[src/rtl/mcs4_pkg.sv]
// Shared timing defaults and sequencer state encoding for the MCS-4 clock generator.
// Defaults: 27 ticks/period (1.35 us at 20 MHz), 64-period power-on-clear.
package mcs4_pkg;

  localparam int MCS4_PERIOD     = 27;
  localparam int MCS4_CLK1_W     = 8;
  localparam int MCS4_CLK2_START = 11;
  localparam int MCS4_CLK2_W     = 8;
  localparam int MCS4_POC_CYCLES = 64;

  typedef enum logic {
    PARKED  = 1'b0,
    RUNNING = 1'b1
  } mcs4_clk_state_t;

endpackage

[src/rtl/mcs4_poc_gen.sv]
// Power-on-clear timer: counts bus periods while poc is high, then releases poc.
// Latency: poc falls one tick after the POC_CYCLES-th period_done; poc_req reloads next tick.
// No backpressure: free-running, poc_req always wins over a coincident period_done.
module mcs4_poc_gen
  import mcs4_pkg::*;
#(
  parameter int POC_CYCLES = MCS4_POC_CYCLES
) (
  input  logic sysclk,
  input  logic reset,
  input  logic period_done,
  input  logic poc_req,
  output logic poc
);

  localparam logic [9:0] POC_LAST = 10'(POC_CYCLES - 1);

  logic       poc_q;
  logic       poc_d;
  logic [9:0] poc_cnt_q;
  logic [9:0] poc_cnt_d;

  always_comb begin
    poc_d     = poc_q;
    poc_cnt_d = poc_cnt_q;
    if (poc_req) begin
      poc_d     = 1'b1;
      poc_cnt_d = '0;
    end else if (poc_q && period_done) begin
      poc_cnt_d = poc_cnt_q + 10'd1;
      if (poc_cnt_q == POC_LAST) begin
        poc_d = 1'b0;
      end
    end
  end

  always_ff @(posedge sysclk) begin
    if (reset) begin
      poc_q     <= 1'b1;
      poc_cnt_q <= '0;
    end else begin
      poc_q     <= poc_d;
      poc_cnt_q <= poc_cnt_d;
    end
  end

  assign poc = poc_q;

endmodule

[src/rtl/mcs4_clockgen.sv]
// Two-phase non-overlapping MCS-4 bus clocks plus power-on-clear; MCS4_CLOCKGEN_STEP_EN adds single-period step.
// Latency: all outputs registered, decoded from the next counter value; clk1 rises on the first edge with run=1.
// No backpressure: dropping run parks only at the end of the current period, pulses are never truncated.
module mcs4_clockgen
  import mcs4_pkg::*;
#(
  parameter int PERIOD     = MCS4_PERIOD,
  parameter int CLK1_W     = MCS4_CLK1_W,
  parameter int CLK2_START = MCS4_CLK2_START,
  parameter int CLK2_W     = MCS4_CLK2_W,
  parameter int POC_CYCLES = MCS4_POC_CYCLES
) (
  input  logic sysclk,
  input  logic reset,
  input  logic run,
  input  logic poc_req,
`ifdef MCS4_CLOCKGEN_STEP_EN
  input  logic step,
`endif
  output logic clk1,
  output logic clk2,
  output logic poc,
  output logic period_done,
  output logic parked
);

  localparam int CW = $clog2(PERIOD);
  localparam logic [CW-1:0] CNT_LAST = CW'(PERIOD - 1);
  localparam logic [CW-1:0] CLK1_END = CW'(CLK1_W);
  localparam logic [CW-1:0] CLK2_LO  = CW'(CLK2_START);
  localparam logic [CW-1:0] CLK2_HI  = CW'(CLK2_START + CLK2_W);

  // Timing rules that guarantee a low gap on both sides of every pulse.
  generate
    if (PERIOD < 4 || PERIOD > 255 || POC_CYCLES < 1 || POC_CYCLES > 1023 ||
        CLK1_W < 1 || CLK2_W < 1 || CLK1_W >= CLK2_START ||
        CLK2_START + CLK2_W >= PERIOD) begin : g_bad_cfg
      $error("mcs4_clockgen: illegal timing parameters");
    end
  endgenerate

  mcs4_clk_state_t state_q, state_d;
  logic [CW-1:0]   cnt_q, cnt_d;
  logic            clk1_q, clk1_d;
  logic            clk2_q, clk2_d;
  logic            pd_q, pd_d;
  logic            start_go;

`ifdef MCS4_CLOCKGEN_STEP_EN
  logic step_q, step_d;

  always_comb begin
    step_d = step;
  end

  always_ff @(posedge sysclk) begin
    if (reset) begin
      step_q <= 1'b0;
    end else begin
      step_q <= step_d;
    end
  end

  // Rising edge only, so a held step yields a single period.
  assign start_go = run | (step & ~step_q);
`else
  assign start_go = run;
`endif

  always_comb begin
    state_d = state_q;
    cnt_d   = cnt_q;
    case (state_q)
      PARKED: begin
        cnt_d = CNT_LAST;
        if (start_go) begin
          state_d = RUNNING;
          cnt_d   = '0;
        end
      end
      RUNNING: begin
        if (cnt_q == CNT_LAST) begin
          if (run) begin
            cnt_d = '0;
          end else begin
            state_d = PARKED;
            cnt_d   = CNT_LAST;
          end
        end else begin
          cnt_d = cnt_q + CW'(1);
        end
      end
      default: begin
        state_d = PARKED;
        cnt_d   = CNT_LAST;
      end
    endcase

    clk1_d = (state_d == RUNNING) && (cnt_d < CLK1_END);
    clk2_d = (state_d == RUNNING) && (cnt_d >= CLK2_LO) && (cnt_d < CLK2_HI);
    pd_d   = (state_d == RUNNING) && (cnt_d == CNT_LAST);
  end

  always_ff @(posedge sysclk) begin
    if (reset) begin
      state_q <= PARKED;
      cnt_q   <= CNT_LAST;
      clk1_q  <= 1'b0;
      clk2_q  <= 1'b0;
      pd_q    <= 1'b0;
    end else begin
      state_q <= state_d;
      cnt_q   <= cnt_d;
      clk1_q  <= clk1_d;
      clk2_q  <= clk2_d;
      pd_q    <= pd_d;
    end
  end

  mcs4_poc_gen #(
    .POC_CYCLES (POC_CYCLES)
  ) u_poc_gen (
    .sysclk      (sysclk),
    .reset       (reset),
    .period_done (pd_q),
    .poc_req     (poc_req),
    .poc         (poc)
  );

  assign clk1        = clk1_q;
  assign clk2        = clk2_q;
  assign period_done = pd_q;
  assign parked      = (state_q == PARKED);

endmodule

[config.mk]
export PLATFORM = asap7
export DESIGN_NAME = mcs4_clockgen
export DESIGN_NICKNAME = d
export VERILOG_FILES = /design/src/rtl/mcs4_pkg.sv /design/src/rtl/mcs4_poc_gen.sv /design/src/rtl/mcs4_clockgen.sv
export SDC_FILE = /design/constraint.sdc
export NUM_CORES = 1
export LEC_CHECK = 0
export ABC_AREA = 1
export BUFFER_PORTS_ARGS = -buffer_cell BUFx2_ASAP7_75t_R
export CAP_MARGIN = 30
export CORE_ASPECT_RATIO = 1.25
export CORE_UTILIZATION = 55
export CORNER = BC
export CTS_CLUSTER_DIAMETER = 15
export DETAILED_ROUTE_END_ITERATION = 16
export PLACE_DENSITY = 0.76
export RECOVER_POWER = 50
export SKIP_CTS_REPAIR_TIMING = 1
export SYNTH_ARGS = -nofsm -noshare
export SYNTH_HDL_FRONTEND = slang
export SYNTH_SLANG_ARGS = --single-unit
[constraint.sdc]
# times in ps, capacitances in fF
create_clock -name sysclk -period 339 [get_ports sysclk]
set_input_delay 50.85 -clock sysclk [delete_from_list [all_inputs] [get_ports sysclk]]
set_output_delay 50.85 -clock sysclk [all_outputs]
set_load 2 [all_outputs]
==> flow_summary.yaml, run 1 <==
outcome:
  outcome: "finished clean"
finish:
  n_antenna_cell: 0
  syn_to_final_growth_pct: 12.6
  fin_cells: 170
  fin_util_pct: 65.4
  final_layout_size_suffix_gt1_share_pct: 27.3
  nets: 133
  num-fill-cells: 152
placed_design:
  gp_congestion: 0.482
  hpwl_um: 161
  placement.io_buffers: 8
  place_inst: 166
cts:
  cts_sinks: 20
  htree_levels: 1
  cts.clk_slew.worst_paths_ps: 25
  cts_buffers: 3
  cts_buffer_depth: 2
  cts-root-buf: "BUFx2"
  clk_latency_ps: 34
  cts_tree: "done"
logic_synthesis:
  ys_seq_area_share_pct: 37.7
  synth.cell_area_um2: 15.5
  ys_warn_count: 1
  synth_nets: 121
  synth_area_per_cell_um2: 0.132
  ys_ff_latch: 20
  syn-instance-count: 117
  synth_cell_types: 23
worst_setup_path:
  worst_setup_path_end_kind: "register"
  critPathMaxStageDelay_ps: 60
  start_kind: "register"
  critPathMaxFanout: 6
  crit_path_frequent_cell: "NOR2x2"
  cp.arrival_ps: 221
  slowest_stage: "DFFHQNx1"
  worst_ep_required_time_ps: 366
  criticalPathCategory: "register to register"
  timing.critical_path.max_delay_family: "simple AND/OR/NAND/NOR gates"
  cp_cell_sequence: "INVx4 > NOR2x1 > AOI21x1 > NAND2x1 > NAND2x2 > NAND2x2 > NOR2x2 > NOR2x2 > NOR2x2"
  path_buf_inv: 1
timing:
  max_freq_ghz: 5.16
  finalSetupViolations: 0
  maxSlewHeadroom_pct: 79.8
  final.min_clock_period_ps: 194
  final.setup.tns_ps: 0
  finalMaxSlewViolations: 0
  grt_setup_unrepaired: "no"
  finClkSkew_ps: 2.78
  tightest_slew_ps: 64.5
  final.period_utilization_pct: 57.2
  hold_viol_final: 0
floorplanning:
  coreArea_um2: 26.6
  start_util_pct: 58.0
  die_area_um2: 53.4
  std_cell_rows: 21
  die_h_um: 7.93
  fp.dieW_um: 6.74
  ios: 9
detailed_routing:
  antenna_left: 0
  route.detailed.drc: 0
  drt-vias-per-instance: 5.16
  vias: 878
  wl_um: 197
  first_iter_violations: 28
  wire_per_inst_um: 1.16
  first_pass_iters: 2
min_path:
  hold_path_class: "input port to register"
global_route:
  grt_pass1_vias: 883
  grt_remaining_overflow: 0
  grt_util_all_layers_pct: 5.32
  grt_pass1_wl_um: 348
  grt_max_degree: 12
job:
  drv_cap: 0
pwr:
  peakVddDrop_mv: 4.74
  switchingPower_mw: 0.0509
  leakagePower_nw: 9.92
  switching_share_pct: 29.1
  p_clk_share_pct: 26.6
  p_per_area_nw_per_um2: 10100
  internal_power_mw: 0.124
  p_comb_share_pct: 18.8
  pwr-share-seq_pct: 54.6
## state kept, by name (all words and copies together) (netlist names)
| register | cells |
|---|---|
| clk2 | 1 |
| u_poc_gen.poc_cnt_q | 10 |
| clk1 | 1 |
| period_done | 1 |
| cnt_q | 5 |
| state_q | 1 |
| u_poc_gen.poc | 1 |
## worst min-delay path: cells and delay by family
family | cells | cell delay (ps)
compound gates | 1 | 14
buf+inv | 2 | 21
## synthesized netlist by cell type
cell type  count  area (um^2)
OR2x2          1       0.0875
OR4x1          1        0.102
NOR3x1         5        0.802
INVx1         19        0.831
NAND2x1       14         1.22
INVx3          1       0.0729
INVx4          1       0.0875
OR2x4          1        0.117
AOI21x1        4        0.467
NAND2x2        3        0.437
NOR3x2         1        0.292
DFFHQNx1      20         5.83
AND2x2         4        0.350
AND3x1         9        0.787
NOR2x1         9        0.787
BUFx2          1       0.0729
OAI21x1        5        0.583
AO21x1         2        0.175
NOR2x2         8         1.17
NAND3x1        2        0.321
XOR2x2         4        0.642
OA211x2        1        0.117
AND4x1         1        0.102
## metrics by stage
step / power, mW / hold slack, ps / setup slack (ps) / area (um^2)
5_1_grt: 0.180 / 37.9 / 137 / 17.4
3_3_place_gp: 0.132 / 43.9 / 149 / 17.2
3_5_place_dp: 0.133 / 44.6 / 146 / 17.2
6_report: 0.175 / 38.5 / 145 / 17.4
2_1_floorplan: 0.128 / 42.7 / 156 / 15.5
4_1_cts: 0.177 / 38.4 / 148 / 17.5
## layer usage
layer  global-route usage, %  vias up  share of wire (%)  wire length (um)
M2                      9.67      464                 37                72
M3                      11.9       20                 57               112
M7                         0        -                  0                 0
M6                         0        0                  0                 0
M5                      2.49        0                3.0                 6
M4                      1.64       11                2.5                 5
M1                         -      383                  -                 -
## cell usage in the layout, fill, tap and decap left out, types with 5 or more instances in the layout
master and instances:
NOR2x1 10, OAI21x1 5, NOR2x2 7, BUFx2 11, NOR3x1 5, NAND2x1 15, DFFHQNx1 20, AND3x1 9
INVx1 19
## worst paths after layout
check                                            from                                   to  slack (ps)  cells after the start
hold / removal                                    run                   state_q$_SDFF_PP0_          38                      3
setup reg to reg                  cnt_q[0]$_SDFF_PP0_                      clk2$_SDFF_PP0_         145                      9
setup / recovery                  cnt_q[0]$_SDFF_PP0_                      clk2$_SDFF_PP0_         145                      9
hold reg to reg   u_poc_gen.poc_cnt_q[4]$_SDFFE_PP0P_  u_poc_gen.poc_cnt_q[4]$_SDFFE_PP0P_          45                      2
## power groups by stage
stage,registers (mW),clock network (mW),logic (mW)
final,0.0955,0.0466,0.0328
after global routing,0.0958,0.0502,0.0344
after CTS,0.0957,0.0476,0.0334
after detailed placement,0.0992,0,0.0334
after global placement,0.0991,0,0.0332
after floorplan,0.0990,0,0.0287
## logic make-up (layout without fill, tap and decap cells)
| kind of cell | count (synthesis) | after routing | share of synthesized area (%) |
|---|---|---|---|
| xor+xnor | 4 | 4 | 4.15 |
| compound gates | 12 | 12 | 8.68 |
| flops | 20 | 20 | 37.7 |
| buf+inv | 22 | 33 | 6.89 |
| simple gates | 59 | 59 | 42.5 |
## area by class of cell
cell class | count | area, um^2 | share of cell area [%]
Tap cell | 42 | 1.22 | 7.04
Sequential cell | 20 | 5.83 | 33.5
Multi-Input combinational cell | 75 | 8.44 | 48.5
Timing Repair Buffer | 8 | 0.583 | 3.35
Clock buffer | 4 | 0.335 | 1.93
Inverter | 21 | 0.991 | 5.70
No activity file was read; power rests on OpenSTA's default activity.
==> run 2, diff against run 1 <==
ABC_AREA = 0   (was 1)
clock period = 180 ps   (was 339 ps; I/O delays follow)
==> flow_summary.yaml, run 2 <==
outcome:
  outcome: "finished clean"
global_route:
  grtUsagem3_pct: 13.1
  grt_pass1_vias: 988
  grt_max_degree: 11
  use_m4_pct: 1.42
  grt_pass1_wl_um: 399
  grt_remaining_overflow: 0
  busiest_layer: "M3"
  grt_util_all_layers_pct: 6.06
  m2_usage_pct: 12.6
logic_synthesis:
  ys_seq_area_share_pct: 39.7
  synth_area_per_cell_um2: 0.133
  ys_ff_latch: 20
  synth_area_leaders: "DFFHQNx1, NAND2x1, AND3x1"
  ys.flop_type: "DFFHQNx1"
  ys_warn_count: 1
  synth_cell_types: 26
  synth.cell_area_um2: 14.7
  syn-instance-count: 110
  synth_top_cell_by_area: "DFFHQNx1"
  post-synth-top-count-cell: "DFFHQNx1"
  ys_async_sr_fraction_pct: 0
  ys_top_cells_by_count: "DFFHQNx1, NAND2x1, AND3x1, INVx1"
  synth_nets: 114
  synth_top_area_share_pct: 39.7
cts:
  cts_buffers: 3
  cts-root-buf: "BUFx2"
  cts_tree: "done"
  clk_latency_ps: 33
  cts_sinks: 20
  cts.clk_slew.worst_paths_ps: 23
  htree_levels: 1
  cts_buffer_depth: 2
detailed_routing:
  first_iter_violations: 10
  wl_um: 232
  vias: 998
  wire_per_inst_um: 1.31
  first_pass_iters: 2
  drt-vias-per-instance: 5.64
  route.detailed.drc: 0
  antenna_left: 0
timing:
  final.setup.tns_ps: 0
  hold_viol_final: 0
  final.period_utilization_pct: 98.0
  tightest_slew_ps: 57.1
  max_freq_ghz: 5.67
  maxSlewHeadroom_pct: 82.1
  finalSetupViolations: 0
  finalMaxSlewViolations: 0
  hold_slack_ps: 2.68
  final.min_clock_period_ps: 176
  finClkSkew_ps: 2.24
  grt_setup_unrepaired: "no"
finish:
  n_antenna_cell: 0
  nets: 141
  fin_util_pct: 68.9
  layout_common_cells: "DFFHQNx1, NAND2x1, BUFx2, BUFx3, AND3x1"
  largest_reg_flops: 10
  regMostFlops: "u_poc_gen.poc_cnt_q"
  final_layout_size_suffix_gt1_share_pct: 36.3
  reg_top3: "u_poc_gen.poc_cnt_q: 10 flops, cnt_q: 5 flops"
  final_common_cell: "DFFHQNx1"
  syn_to_final_growth_pct: 22.1
  fin_cells: 177
worst_setup_path:
  cp.arrival_ps: 205
  critPathMaxFanout: 7
  start_kind: "register"
  worst_setup_path_end_kind: "register"
  cp_cell_sequence: "NAND2x1 > OA31x2 > OR2x2 > AND4x1 > OA21x2"
  slowest_stage: "DFFHQNx1"
  criticalPathCategory: "register to register"
  worst_ep_required_time_ps: 208
  critPathMaxStageDelay_ps: 57
pwr:
  p_comb_share_pct: 20.9
  power_mw: 0.318
  leakagePower_nw: 11.6
  peakVddDrop_mv: 7.97
  internal_power_mw: 0.231
  p_clk_share_pct: 22.5
  p_per_area_nw_per_um2: 17700
  switchingPower_mw: 0.0871
  pwr-share-seq_pct: 56.6
  switching_share_pct: 27.4
placed_design:
  gp_congestion: 0.517
  placement.io_buffers: 8
  hpwl_um: 191
  place_inst: 174
floorplanning:
  die_area_um2: 51.5
  fp.dieW_um: 6.62
  coreArea_um2: 26.0
  std_cell_rows: 21
  start_util_pct: 56.4
  die_h_um: 7.78
  ios: 9
min_path:
  hold_path_class: "input port to register"
job:
  drv_cap: 0
## run 2: changes by cell type after synthesis, sizes merged, moves of 3 or more
cell,delta
OR2,+4
INV,-11
NOR2,-12
OR3,+6
BUF,+3
NOR3,-6
## run 2: worst max-delay path, delay by kind of cell (launching register included)
kind / cells / cell delay [ps]
simple gates: 3 / 68
compound gates: 2 / 45
flops: 1 / 57
## run 2: path summary, 6_finish.rpt
kind	start	end	slack, ps	depth (start not counted)
setup / recovery	cnt_q[0]$_SDFF_PP0_	clk2$_SDFF_PP0_	4	5
hold / removal	reset	cnt_q[2]$_SDFF_PP0_	3	2
setup reg to reg	cnt_q[0]$_SDFF_PP0_	clk2$_SDFF_PP0_	4	5
hold reg to reg	u_poc_gen.poc_cnt_q[8]$_SDFFE_PP0P_	u_poc_gen.poc_cnt_q[8]$_SDFFE_PP0P_	43	1
## run 2: routing by layer
metal  wire length, um  vias to the layer above
M7                   0                        -
M6                   0                        0
M5                   5                        0
M2                  90                      536
M4                  13                        6
M3                 123                       32
M1                   -                      424
## run 2: layout make-up
cell class,count,area [um^2]
Multi-Input combinational cell,76,8.12
Tap cell,42,1.22
Fill cell,148,8.09
Clock buffer,3,0.219
Sequential cell,20,5.83
Timing Repair Buffer,26,2.10
Inverter,10,0.437
## run 2: cells by family after synthesis
family          Yosys count  synth area share, %
simple gates             57                 37.3
flops                    20                 39.7
buf+inv                  14                 4.97
compound gates           15                 13.5
xor+xnor                  4                 4.47
## run 2: power by group through the flow
stage          sequential, mW  combinational (mW)  clock [mW]
2_1_floorplan           0.183              0.0520           0
5_1_grt                 0.180              0.0689      0.0763
3_3_place_gp            0.187              0.0652           0
6_report                0.180              0.0664      0.0717
4_1_cts                 0.180              0.0665      0.0721
3_5_place_dp            0.187              0.0664           0
## run 2: per-stage QoR
stage | instance area (um^2) | worst slack (ps)
6_report | 17.9 | 3.52
3_3_place_gp | 17.8 | -1.07
4_1_cts | 18.0 | -0.000722
5_1_grt | 17.9 | 0.119
2_1_floorplan | 14.7 | -10.1
3_5_place_dp | 17.8 | -3.79
